## config.mk

```make
export PLATFORM = ihp-sg13g2
export DESIGN_NAME = non_max_sup_flat
export DESIGN_NICKNAME = d
export VERILOG_FILES = /design/src/rtl/non_max_sup_if.sv /design/src/rtl/non_max_sup.sv /design/src/flat_wrapper.sv
export SDC_FILE = /design/constraint.sdc
export NUM_CORES = 1
export LEC_CHECK = 0
export BUFFER_PORTS_ARGS = -buffer_cell sg13g2_buf_2
export CELL_PAD_IN_SITES_DETAIL_PLACEMENT = 1
export CELL_PAD_IN_SITES_GLOBAL_PLACEMENT = 1
export CORE_UTILIZATION = 44
export DETAILED_ROUTE_END_ITERATION = 6
export PLACE_DENSITY_LB_ADDON = 0.1
export SETUP_SLACK_MARGIN = 0.2
export SYNTH_ARGS = -nofsm -noshare
export SYNTH_HDL_FRONTEND = slang
export SYNTH_SLANG_ARGS = --single-unit
```

## constraint.sdc

```tcl
create_clock -name clk -period 7.2 [get_ports clk]
set_clock_uncertainty 0.1 [all_clocks]
set_input_delay 2.16 -clock clk [delete_from_list [all_inputs] [get_ports clk]]
set_output_delay 2.16 -clock clk [all_outputs]
set_load 0.005 [all_outputs]
```

## src/rtl/non_max_sup_if.sv

```systemverilog
// Read/write/control bundle between the NMS core and its source/destination buffers.
interface non_max_sup_if #(
    parameter int unsigned COORD_BITS = 3,
    parameter int unsigned PXL_BITS   = 12
);
    logic                       run;
    logic                       done;
    logic                       rd_en;
    logic [COORD_BITS-1:0]      rd_x;
    logic [COORD_BITS-1:0]      rd_y;
    logic [9*PXL_BITS-1:0]      rd_data_flat;
    logic [1:0]                 rd_dir;
    logic                       wr_en;
    logic [COORD_BITS-1:0]      wr_x;
    logic [COORD_BITS-1:0]      wr_y;
    logic signed [PXL_BITS-1:0] wr_data_pxl;

    modport master (
        input  run, rd_data_flat, rd_dir,
        output done, rd_en, rd_x, rd_y, wr_en, wr_x, wr_y, wr_data_pxl
    );

    modport slave (
        output run, rd_data_flat, rd_dir,
        input  done, rd_en, rd_x, rd_y, wr_en, wr_x, wr_y, wr_data_pxl
    );
endinterface

```

## src/rtl/non_max_sup.sv

```systemverilog
// Raster-scan non-maximum suppression: keeps a gradient pixel only if its magnitude
// is at least that of both neighbours along its quantised gradient direction.
module non_max_sup #(
    parameter int unsigned IMG_WD     = 8,
    parameter int unsigned IMG_HT     = 8,
    parameter int unsigned COORD_BITS = 3,
    parameter int unsigned PXL_BITS   = 12
) (
    input  logic             clk,
    input  logic             rst,
    non_max_sup_if.master    bus
);
    localparam int unsigned MAG_W = PXL_BITS + 1;
    localparam logic [COORD_BITS-1:0] X_MAX = COORD_BITS'(IMG_WD - 1);
    localparam logic [COORD_BITS-1:0] Y_MAX = COORD_BITS'(IMG_HT - 1);

    typedef enum logic [1:0] {IDLE, SCAN, DRAIN, DONE} state_t;

    state_t                 state;
    logic [COORD_BITS-1:0]  x_cnt;
    logic [COORD_BITS-1:0]  y_cnt;
    logic                   s1_valid;
    logic [COORD_BITS-1:0]  s1_x;
    logic [COORD_BITS-1:0]  s1_y;

    logic signed [PXL_BITS-1:0] win [9];
    logic signed [PXL_BITS-1:0] nb_a;
    logic signed [PXL_BITS-1:0] nb_b;
    logic                       is_border;
    logic signed [PXL_BITS-1:0] nms_c;

    // One extra bit so the most negative value has a representable magnitude
    function automatic logic [MAG_W-1:0] mag(input logic signed [PXL_BITS-1:0] v);
        logic signed [MAG_W-1:0] e;
        e = MAG_W'(v);
        return e[MAG_W-1] ? MAG_W'(-e) : MAG_W'(e);
    endfunction

    // Suppression decision on the window returned for the stage-1 pixel
    always_comb begin
        nms_c = '0;
        nb_a  = '0;
        nb_b  = '0;
        for (int i = 0; i < 9; i++) begin
            win[i] = bus.rd_data_flat[i*PXL_BITS +: PXL_BITS];
        end
        case (bus.rd_dir)
            2'd0:    begin nb_a = win[3]; nb_b = win[5]; end
            2'd1:    begin nb_a = win[2]; nb_b = win[6]; end
            2'd2:    begin nb_a = win[1]; nb_b = win[7]; end
            default: begin nb_a = win[0]; nb_b = win[8]; end
        endcase
        is_border = (s1_x == '0) || (s1_x == X_MAX) || (s1_y == '0) || (s1_y == Y_MAX);
        if (!is_border && (mag(win[4]) >= mag(nb_a)) && (mag(win[4]) >= mag(nb_b))) begin
            nms_c = win[4];
        end
    end

    always_ff @(posedge clk) begin
        if (rst) begin
            state           <= IDLE;
            x_cnt           <= '0;
            y_cnt           <= '0;
            s1_valid        <= 1'b0;
            s1_x            <= '0;
            s1_y            <= '0;
            bus.done        <= 1'b0;
            bus.rd_en       <= 1'b0;
            bus.rd_x        <= '0;
            bus.rd_y        <= '0;
            bus.wr_en       <= 1'b0;
            bus.wr_x        <= '0;
            bus.wr_y        <= '0;
            bus.wr_data_pxl <= '0;
        end else begin
            // Pipeline advances independently of run so in-flight pixels always complete
            s1_valid        <= bus.rd_en;
            s1_x            <= bus.rd_x;
            s1_y            <= bus.rd_y;
            bus.wr_en       <= s1_valid;
            bus.wr_x        <= s1_x;
            bus.wr_y        <= s1_y;
            bus.wr_data_pxl <= s1_valid ? nms_c : '0;
            bus.rd_en       <= 1'b0;

            case (state)
                IDLE: begin
                    if (bus.run) state <= SCAN;
                end
                SCAN: begin
                    if (bus.run) begin
                        bus.rd_en <= 1'b1;
                        bus.rd_x  <= x_cnt;
                        bus.rd_y  <= y_cnt;
                        if (x_cnt == X_MAX) begin
                            x_cnt <= '0;
                            if (y_cnt == Y_MAX) begin
                                state <= DRAIN;
                            end else begin
                                y_cnt <= y_cnt + 1'b1;
                            end
                        end else begin
                            x_cnt <= x_cnt + 1'b1;
                        end
                    end
                end
                DRAIN: begin
                    if (bus.wr_en && (bus.wr_x == X_MAX) && (bus.wr_y == Y_MAX)) begin
                        state    <= DONE;
                        bus.done <= 1'b1;
                    end
                end
                DONE: begin
                    if (!bus.run) begin
                        state    <= IDLE;
                        bus.done <= 1'b0;
                        x_cnt    <= '0;
                        y_cnt    <= '0;
                        bus.rd_x <= '0;
                        bus.rd_y <= '0;
                    end
                end
                default: state <= IDLE;
            endcase
        end
    end
endmodule

```

## src/flat_wrapper.sv

```systemverilog
// flat-port wrapper written by rule: the top's interface ports become plain ports
module non_max_sup_flat 
#(
    parameter int unsigned IMG_WD     = 8,
    parameter int unsigned IMG_HT     = 8,
    parameter int unsigned COORD_BITS = 3,
    parameter int unsigned PXL_BITS   = 12
)
  (clk, rst, bus_run, bus_rd_data_flat, bus_rd_dir, bus_done, bus_rd_en, bus_rd_x, bus_rd_y, bus_wr_en, bus_wr_x, bus_wr_y, bus_wr_data_pxl);
  non_max_sup_if #(.COORD_BITS(COORD_BITS), .PXL_BITS(PXL_BITS)) bus_i ();
  input  logic clk;
  input  logic rst;
  input wire logic [$bits(bus_i.run)-1:0] bus_run;
  input wire logic [$bits(bus_i.rd_data_flat)-1:0] bus_rd_data_flat;
  input wire logic [$bits(bus_i.rd_dir)-1:0] bus_rd_dir;
  output wire logic [$bits(bus_i.done)-1:0] bus_done;
  output wire logic [$bits(bus_i.rd_en)-1:0] bus_rd_en;
  output wire logic [$bits(bus_i.rd_x)-1:0] bus_rd_x;
  output wire logic [$bits(bus_i.rd_y)-1:0] bus_rd_y;
  output wire logic [$bits(bus_i.wr_en)-1:0] bus_wr_en;
  output wire logic [$bits(bus_i.wr_x)-1:0] bus_wr_x;
  output wire logic [$bits(bus_i.wr_y)-1:0] bus_wr_y;
  output wire logic [$bits(bus_i.wr_data_pxl)-1:0] bus_wr_data_pxl;
  assign bus_i.run = bus_run;
  assign bus_i.rd_data_flat = bus_rd_data_flat;
  assign bus_i.rd_dir = bus_rd_dir;
  assign bus_done = bus_i.done;
  assign bus_rd_en = bus_i.rd_en;
  assign bus_rd_x = bus_i.rd_x;
  assign bus_rd_y = bus_i.rd_y;
  assign bus_wr_en = bus_i.wr_en;
  assign bus_wr_x = bus_i.wr_x;
  assign bus_wr_y = bus_i.wr_y;
  assign bus_wr_data_pxl = bus_i.wr_data_pxl;
  non_max_sup #(.IMG_WD(IMG_WD), .IMG_HT(IMG_HT), .COORD_BITS(COORD_BITS), .PXL_BITS(PXL_BITS)) u_core (.clk(clk), .rst(rst), .bus(bus_i));
endmodule
```

==> results.ini, run 1 <==
[drt]
viasPerCell = 5.945
drc = 0
drt-pass1-iter-count = 4
vias = 3882
metal3_wirelength_mm = 8.453
routedWlPerCell_um = 26.97
metal2Wirelength_mm = 9.043
ant_nets = 0
drtIter0Drc = 163
finalWirelength_mm = 17.61
wl_metal4_um = 118

[timing]
min_period_ps = 4755
fmax_mhz = 210.3
fin_setup_tns_ps = 0
fin_crit_sh_pct = 66.04
worstMarginPinSlew_ps = 435.5
hold_viol = 0
rsz0062_at_grt = no
fanout_violations = 0
slew_violations = 0
setup_viol = 0
slew_headroom_pct = 82.63

[worst_setup_path]
r2r_start = u_core.s1_x[0]
ff2ff_path_depth = 7
cp_max_fo = 8
crit_type = input port to flip-flop
cp.required_ps = 7200
crit_path_end_kind = flip-flop
startpoint_type = input port
arrival_ps = 4760
reg2reg_setup_slack_ps = 5840
reg2reg_to = u_core.bus.wr_data_pxl[5]

[yosys]
ys_seq_elements = 42
synth_top_cell_area_share_pct = 29.26
synth_comb_area_leader = simple AND/OR/NAND/NOR gates
syn_avg_cell_area_um2 = 14.81
synthSimpleGateAreaFrac_pct = 27.38
synthFlopType = dfrbpq_1
ys_warn_count = 1
synthTopCellsByArea = dfrbpq_1 29%, mux4_1 14%, a21oi_1 6.3%
synth_xor_area_share_pct = 4.128
synthDistinctLibCells = 34
netlist_top_cells_count = 49 x a21oi_1, 42 x dfrbpq_1, 39 x nor2_1
synth_mux_area_share_pct = 13.80
seq_area_frac_synth_pct = 29.26
synth_most_common_cell = a21oi_1
synth_compound_area_share_pct = 15.84
netlist_instances = 475
synth_area_leader_cell = dfrbpq_1
syn_area_um2 = 7033

[finish]
fin_area_um2 = 8393
n_antenna_cell = 0
multi_input_area_um2 = 4300
seq_area_um2 = 2058
fillerInstances = 1180
nNetsFinal = 762
syn2layout_area_growth_pct = 19.35
drive_gt1_share_pct = 23.58

[placement]
detailed_place_hpwl_mm = 14.92
gp_congestion = 0.5862
port_buffers = 139
dpl_cell_area_um2 = 8230

[clock_tree]
clkSinkCount = 42
cts_tree = done
cts.repair.resized = 0
cts_buffers = 9
cts-root-buf = buf_4
cts.reportedPaths.clkPinSlew_ps = 40
clk_latency_ps = 230
hold_buffers = 0
post-cts-setup-buffer-count = 0
htreeDepth = 3
clockBufferDepth = 2

[global_routing]
grt_pass1_vias = 4249
grt_overflow = 0
grt_pass1_wl_mm = 27.88
grt_max_degree = 9
track_usage_pct = 9.193
grt_antenna_before_repair = 0

[floorplanning]
core.rowCount = 33
die_y_um = 161.4
die_width_um = 161.4
die-area_um2 = 26060
fp.coreArea_um2 = 15690
taps = 0
io_pins = 140
start_util_pct = 44.83

[flow_run]
max_cap_viol_count = 0

[power]
ir_drop_mv = 1.339
leakagePower_nw = 420.6
cellPowerDensity_nw_per_um2 = 69.39

[status]
run_status = complete, no violations

[min_path]
hp-start = u_core.s1_valid
hp-class = flip-flop to flip-flop
worstHoldEndpoint = u_core.bus.wr_en
hold_depth = 1

==> critical path, stage by stage <==
cell      delay [ps]
buf_2            110
buf_1            240
buf_1            300
buf_1            280
mux4_1           240
nor4_2           250
a21oi_1          170
xnor2_1          130
a221oi_1         190
nand3_1          120
o21ai_1          280
buf_1            220
nor3_1            80
==> where the power goes <==
part / internal [W] / switching (W) / total, W
registers: 0.000318 / 0.00000214 / 0.000320
clock network: 0.0000485 / 0.0000559 / 0.000105
logic: 0.0000695 / 0.0000882 / 0.000158
==> layout make-up <==
cell class              count  share of cell area [%]
flip-flops and latches     42                   24.51
inverters                  19                   1.232
repair buffers            167                   17.44
tie cells                  42                   3.632
multi-input cells         368                   51.23
clock inverters             6                  0.3891
clock buffers               9                   1.556
==> worst max-delay path by stage <==
stage,from,end,slack [ps],cells after the start
finish,bus_rd_dir[0],u_core.bus.wr_data_pxl[5],2450,13
global route,bus_rd_dir[0],u_core.bus.wr_data_pxl[5],2210,13
CTS,bus_rd_dir[0],u_core.bus.wr_data_pxl[5],2440,13
detailed placement,bus_rd_dir[0],u_core.bus.wr_data_pxl[2],2200,13
global placement,bus_rd_dir[0],u_core.bus.wr_data_pxl[11],2320,13
floorplan,bus_rd_dir[1],u_core.bus.wr_data_pxl[10],3310,13
==> placed cells by master, fill, tap and decap left out, types with 27 or more instances in the layout <==
| master | n |
|---|---|
| o21ai_1 | 36 |
| nand2_1 | 28 |
| nor2b_1 | 28 |
| a21oi_1 | 49 |
| nor3_1 | 29 |
| buf_1 | 28 |
| tiehi | 42 |
| nor2_1 | 39 |
| buf_2 | 139 |
| nand3_1 | 27 |
| dfrbpq_1 | 42 |
==> per-stage QoR <==
step	std cells	worst slack, ps	hold slack [ps]	total power, W	util [%]
6_report	653	2445	187.7	0.0005824	53.50
5_1_grt	653	2205	194.0	0.0006133	53.50
4_1_cts	653	2445	185.7	0.0005855	53.50
3_5_place_dp	638	2198	172.3	0.0004797	52.46
3_3_place_gp	638	2323	161.8	0.0004731	52.46
2_1_floorplan	516	3314	156.0	0.0004443	-
==> cell families after synthesis <==
kind of cell              Yosys count
xor gates and xnor gates           20
AOI/OAI and AO/OA                 112
other                               1
DFF                                42
muxes                              26
and+or+nand+nor                   210
buffers and inverters              64
==> metal layers <==
metal   share of wire (%)  global-route usage (%)
Metal4               0.67                       0
Metal5                  0                       0
Metal3                 48                   15.60
Metal2                 51                   21.84
==> flip-flops by register name (all words and copies together), names as in the netlist <==
name / count
u_core.s1_y: 3
u_core.bus.wr_x: 3
u_core.bus.wr_data_pxl: 12
u_core.s1_valid: 1
u_core.bus.wr_en: 1
u_core.bus.rd_y: 3
u_core.x_cnt: 3
u_core.bus.rd_en: 1
u_core.bus.rd_x: 3
u_core.bus.wr_y: 3
u_core.s1_x: 3
u_core.state: 2
u_core.bus.done: 1
u_core.y_cnt: 3
No activity file was read; power rests on OpenSTA's default activity.
==> run 2, diff against run 1 <==
--- a/config.mk
+++ b/config.mk
@@ -5,10 +5,11 @@
 export SDC_FILE = /design/constraint.sdc
 export NUM_CORES = 1
 export LEC_CHECK = 0
+export ABC_AREA = 1
 export BUFFER_PORTS_ARGS = -buffer_cell sg13g2_buf_2
 export CELL_PAD_IN_SITES_DETAIL_PLACEMENT = 1
 export CELL_PAD_IN_SITES_GLOBAL_PLACEMENT = 1
-export CORE_UTILIZATION = 44
+export CORE_UTILIZATION = 38
 export DETAILED_ROUTE_END_ITERATION = 6
 export PLACE_DENSITY_LB_ADDON = 0.1
 export SETUP_SLACK_MARGIN = 0.2
==> constraint.sdc (replaced) <==
create_clock -name clk -period 4.56 [get_ports clk]
set_clock_uncertainty 0.1 [all_clocks]
set_input_delay 1.368 -clock clk [delete_from_list [all_inputs] [get_ports clk]]
set_output_delay 1.368 -clock clk [all_outputs]
set_load 0.005 [all_outputs]
==> results.ini, run 2 <==
[worst_setup_path]
crit_path_end_kind = flip-flop
critPathMaxStageDelay_ps = 220
cp.required_ps = 4550
worstSetupEndpoint = u_core.bus.wr_data_pxl[1]
crit_chain = buf_2, buf_1, buf_1, inv_4, nand3_1, nand2_1, nor2_2, nand2_2, nor2_2, nand3_1, nor2_2, nand2_2, nor2b_2, nand3_1, nand2_1, xnor2_1, a22oi_1, nand2_2, a21oi_2, nand2_2, buf_1, nor2b_1
cp_common_cell = nand2_2
arrival_ps = 3600
crit_path_start = bus_rd_dir[0]
cp_max_fo = 8
ff2ff_path_depth = 10
startpoint_type = input port
cpMaxStageDelayCell = buf_1
crit_type = input port to flip-flop
r2r_start = u_core.state[1]
reg2reg_setup_slack_ps = 3090
reg2reg_to = u_core.y_cnt[1]

[clock_tree]
htreeDepth = 3
post-cts-setup-buffer-count = 0
hold_buffers = 0
cts-root-buf = buf_4
cts_tree = done
clkSinkCount = 42
clk_latency_ps = 220
cts_buffers = 9
cts.repair.resized = 0
cts.reportedPaths.clkPinSlew_ps = 50
clockBufferDepth = 2

[floorplanning]
die-area_um2 = 26590
taps = 0
core.rowCount = 33
fp.coreArea_um2 = 15930
io_pins = 140
start_util_pct = 39.13
die_width_um = 163.1
die_y_um = 163.1

[timing]
fin_setup_tns_ps = 0
slew_violations = 0
slew_headroom_pct = 89.29
setup_slack_ps = 952.0
worstMarginPinSlew_ps = 268.6
hold_ws_ps = 171.6
rsz0062_at_grt = no
fanout_violations = 0
setup_viol = 0
fin_crit_sh_pct = 79.12
hold_viol = 0
fmax_mhz = 277.2
min_period_ps = 3608

[global_routing]
grt_use_metal4_pct = 0
grt_pass1_wl_mm = 24.67
metal3_usage_pct = 11.75
grt_overflow = 0
top_usage_layer = Metal2
grt_max_degree = 9
grt_use_metal2_pct = 21.73
grt_pass1_vias = 3838
grt_antenna_before_repair = 0
track_usage_pct = 8.089

[yosys]
synth_area_leader_cell = dfrbpq_1
syn_area_um2 = 6232
synth_top_cell_area_share_pct = 33.02
netlist_instances = 500
synth_most_common_cell = nand2_1
synthFlopType = dfrbpq_1
syn_avg_cell_area_um2 = 12.46
synthTopCellsByArea = dfrbpq_1 33%, nand2_1 13%, nand3_1 6.3%
netlist_top_cells_count = 113 x nand2_1, 60 x inv_1, 43 x nand3_1
ys_seq_elements = 42
synthDistinctLibCells = 34
seq_area_frac_synth_pct = 33.02
ys_warn_count = 1

[finish]
nNetsFinal = 806
n_antenna_cell = 0
stdcell_count = 697
mostFrequentLayoutCells = 139 x buf_2, 113 x nand2_1, 66 x inv_1
drive_gt1_share_pct = 27.98
syn2layout_area_growth_pct = 24.66
regMostFlops = u_core.bus.wr_data_pxl
layout_commonest_cell = buf_2
largest_reg_flops = 12

[placement]
port_buffers = 139
gp_congestion = 0.5411
dp.cells = 682
pre_cts_slack_ps = 705.6
detailed_place_hpwl_mm = 13.92

[drt]
ant_nets = 0
routedWlPerCell_um = 22.59
finalWirelength_mm = 15.75
drc = 0
drt-pass1-iter-count = 4
vias = 3567
viasPerCell = 5.118
drtIter0Drc = 131

[power]
ir_drop_mv = 1.964
leakagePower_nw = 463.4
cellPowerDensity_nw_per_um2 = 115.2

[min_path]
hp-start = u_core.bus.rd_en
hp-class = flip-flop to flip-flop

[flow_run]
max_cap_viol_count = 0

[status]
run_status = complete, no violations

## run 2: changes by cell type after synthesis, sizes merged, moves of 14 or more
cell	delta
inv	+46
nand3	+16
mux4	-25
nor2	+14
nand2	+96
a21oi	-23
buf	-30
nor3	-23
## run 2: layout make-up
class / count / area, µm²
multi-input combinational: 377 / 3475
timing repair buffer: 156 / 1384
inverter: 65 / 384.7
clock buffer: 9 / 130.6
sequential: 42 / 2058
clock inverter: 6 / 32.66
fill: 1274 / 8158
tie: 42 / 304.8
## run 2: metrics by stage
step,cell area (µm²),utilization [%],power [W]
6_report,7769,48.78,0.0008950
5_1_grt,7769,48.78,0.0009466
4_1_cts,7769,48.78,0.0009024
3_5_place_dp,7606,47.76,0.0007396
3_3_place_gp,7606,47.76,0.0007334
2_1_floorplan,6530,-,0.0006769
## run 2: cells by family (layout without fill, tap and decap cells)
logic type	after synthesis	in the layout	synth area share (%)
AOI/OAI and AO/OA	80	80	13.15
xor gates and xnor gates	21	21	4.891
buffers and inverters	80	236	11.12
DFF	42	42	33.02
other	1	42	0.1165
and+or+nand+nor	276	276	37.70
## run 2: worst max-delay path: cells and delay by family
kind	cells	cell delay (ps)
buffers and inverters	5	740
AO/OA/AOI/OAI	2	180
AND/OR/NAND/NOR	14	1220
XOR/XNOR	1	80
## run 2: worst min path at each step
stage                     depth (start not counted)          endpoint  slack, ps
after CTS                                         1   u_core.s1_valid        170
after floorplan                                   1  u_core.bus.wr_en        150
final                                             1   u_core.s1_valid        170
after detailed placement                          1   u_core.s1_valid        160
after global placement                            1   u_core.s1_valid        160
after global routing                              1   u_core.s1_valid        180
## run 2: per-layer routing
layer / routed length, µm / part of all wire [%] / up-vias
Metal5: 0 / 0 / -
Metal4: 130 / 0.83 / 0
Metal3: 6267 / 40 / 30
Metal2: 9349 / 59 / 1538
Metal1: - / - / 1999
## run 2: power by group
part	switching, W	total (W)	internal, W
logic	0.000127	0.000220	0.0000923
clock network	0.0000850	0.000162	0.0000765
registers	0.00000413	0.000514	0.000509
total	0.000216	0.000895	0.000678
==> run 3, diff against run 2 <==
==> constraint.sdc (replaced) <==
create_clock -name clk -period 3.5 [get_ports clk]
set_clock_uncertainty 0.1 [all_clocks]
set_input_delay 1.05 -clock clk [delete_from_list [all_inputs] [get_ports clk]]
set_output_delay 1.05 -clock clk [all_outputs]
set_load 0.005 [all_outputs]
==> results.ini, run 3 (synthesis gave the netlist of run 2 again) <==
[floorplanning]
core.rowCount = 33
die-area_um2 = 26590
die_y_um = 163.1
io_pins = 140
start_util_pct = 39.13
taps = 0
die_width_um = 163.1
fp.coreArea_um2 = 15930

[clock_tree]
clk_latency_ps = 230
hold_buffers = 0
cts.reportedPaths.clkPinSlew_ps = 40
cts-root-buf = buf_4
cts_buffers = 9
clkSinkCount = 42
htreeDepth = 3
clockBufferDepth = 2
cts_tree = done

[status]
run_status = complete, no violations

[placement]
port_buffers = 139
gp_congestion = 0.5462
dp.cells = 684
pre_cts_slack_ps = 121.5
detailed_place_hpwl_mm = 13.65

[power]
intPower_w = 0.0008840
switchingPower_w = 0.0002822
ir_drop_mv = 3.128
clkPwrFrac_pct = 18.0
pwr-share-comb_pct = 24.7
cellPowerDensity_nw_per_um2 = 149.5
p_seq_share_pct = 57.4
sw_frac_of_total_pct = 24.19
leakagePower_nw = 466.0

[global_routing]
grt_pass1_vias = 3813
grt_max_degree = 9
grt_antenna_before_repair = 0
grt_pass1_wl_mm = 24.50
grt_overflow = 0
track_usage_pct = 7.991

[finish]
final_util_pct = 48.99
nNetsFinal = 809
largest_reg_flops = 12
drive_gt1_share_pct = 28.29
n_antenna_cell = 0
mostFrequentLayoutCells = 141 x buf_2, 113 x nand2_1, 66 x inv_1
layout_commonest_cell = buf_2
syn2layout_area_growth_pct = 25.18
stdcell_count = 700
regMostFlops = u_core.bus.wr_data_pxl
fillerInstances = 1259

[drt]
routedWlPerCell_um = 22.16
finalWirelength_mm = 15.51
drc = 0
drt-pass1-iter-count = 4
vias = 3550
drtIter0Drc = 127
ant_nets = 0
viasPerCell = 5.071

[timing]
fin_setup_tns_ps = 0
setup_viol = 0
slew_violations = 0
fanout_violations = 0
worstMarginPinSlew_ps = 245.3
setup_slack_ps = 554.6
hold_ws_ps = 171.4
hold_viol = 0
fmax_mhz = 339.5
fin_crit_sh_pct = 84.15
slew_headroom_pct = 90.22
rsz0062_at_grt = no
min_period_ps = 2945

[flow_run]
max_cap_viol_count = 0

[min_path]
hold_depth = 1
hp-class = flip-flop to flip-flop

[worst_setup_path]
cp_max_fo = 7
ff2ff_path_depth = 10
crit_path_end_kind = flip-flop
cp.required_ps = 3510
arrival_ps = 2960
startpoint_type = input port
crit_type = input port to flip-flop

==> run 3: changes by cell type in the layout (fill, tap and decap cells not counted) <==
| cell | change |
|---|---|
| buf_2 | +2 |
| buf_4 | +1 |
==> run 3: stage by stage <==
stage	power, W	cell area, µm²
2_1_floorplan	0.0008818	6530
3_3_place_gp	0.0009575	7620
3_5_place_dp	0.0009664	7620
4_1_cts	0.001177	7784
5_1_grt	0.001234	7802
6_report	0.001167	7802
==> run 3: what timing repair did <==
| item | 4_1_cts | 5_1_grt |
|---|---|---|
| setup buffers | 0 | 1 |
| endpoints found under the setup margin | 0 | 6 |
| resized for setup | 0 | 2 |
==> run 3: cell type report <==
cell class | count | area (µm²) | area share [%]
clock inverters | 6 | 32.66 | 0.4186
clock buffers | 9 | 130.6 | 1.674
inverters | 65 | 384.7 | 4.930
flip-flops and latches | 42 | 2058 | 26.37
repair buffers | 159 | 1417 | 18.16
tie cells | 42 | 304.8 | 3.907
multi-input cells | 377 | 3475 | 44.53
==> run 3: worst paths after layout <==
kind / startpoint / slack (ps) / endpoint
max: bus_rd_dir[0] / 550 / u_core.bus.wr_data_pxl[7]
min: u_core.bus.rd_en / 170 / u_core.s1_valid
max reg2reg: u_core.state[1] / 2070 / u_core.y_cnt[1]
min reg2reg: u_core.bus.rd_en / 170 / u_core.s1_valid
==> run 3: routing by layer <==
metal,global-route usage [%],wire [µm],part of all wire (%)
Metal5,0,0,0
Metal3,11.52,6171,40
Metal2,21.60,9194,59
Metal4,0,148,0.95
==> run 3: power groups by stage <==
stage | combinational [W] | clock [W] | sequential (W)
after floorplan | 0.000205 | 0 | 0.000677
after global placement | 0.000280 | 0 | 0.000678
after detailed placement | 0.000289 | 0 | 0.000678
after CTS | 0.000290 | 0.000218 | 0.000669
after global routing | 0.000327 | 0.000238 | 0.000669
final | 0.000288 | 0.000209 | 0.000669
==> run 3: worst max-delay path, cell delays in order <==
cell and delay [ps]:
buf_2 90, buf_1 170, nor2_2 110, buf_1 150
a22oi_1 90, and2_1 140, nand4_1 190, nor2_2 110
nand2_2 70, nor2b_2 90, nand4_1 170, nor2b_1 120
o21ai_1 130, a21oi_2 60, nand2_2 50, buf_2 130
nor2b_2 40
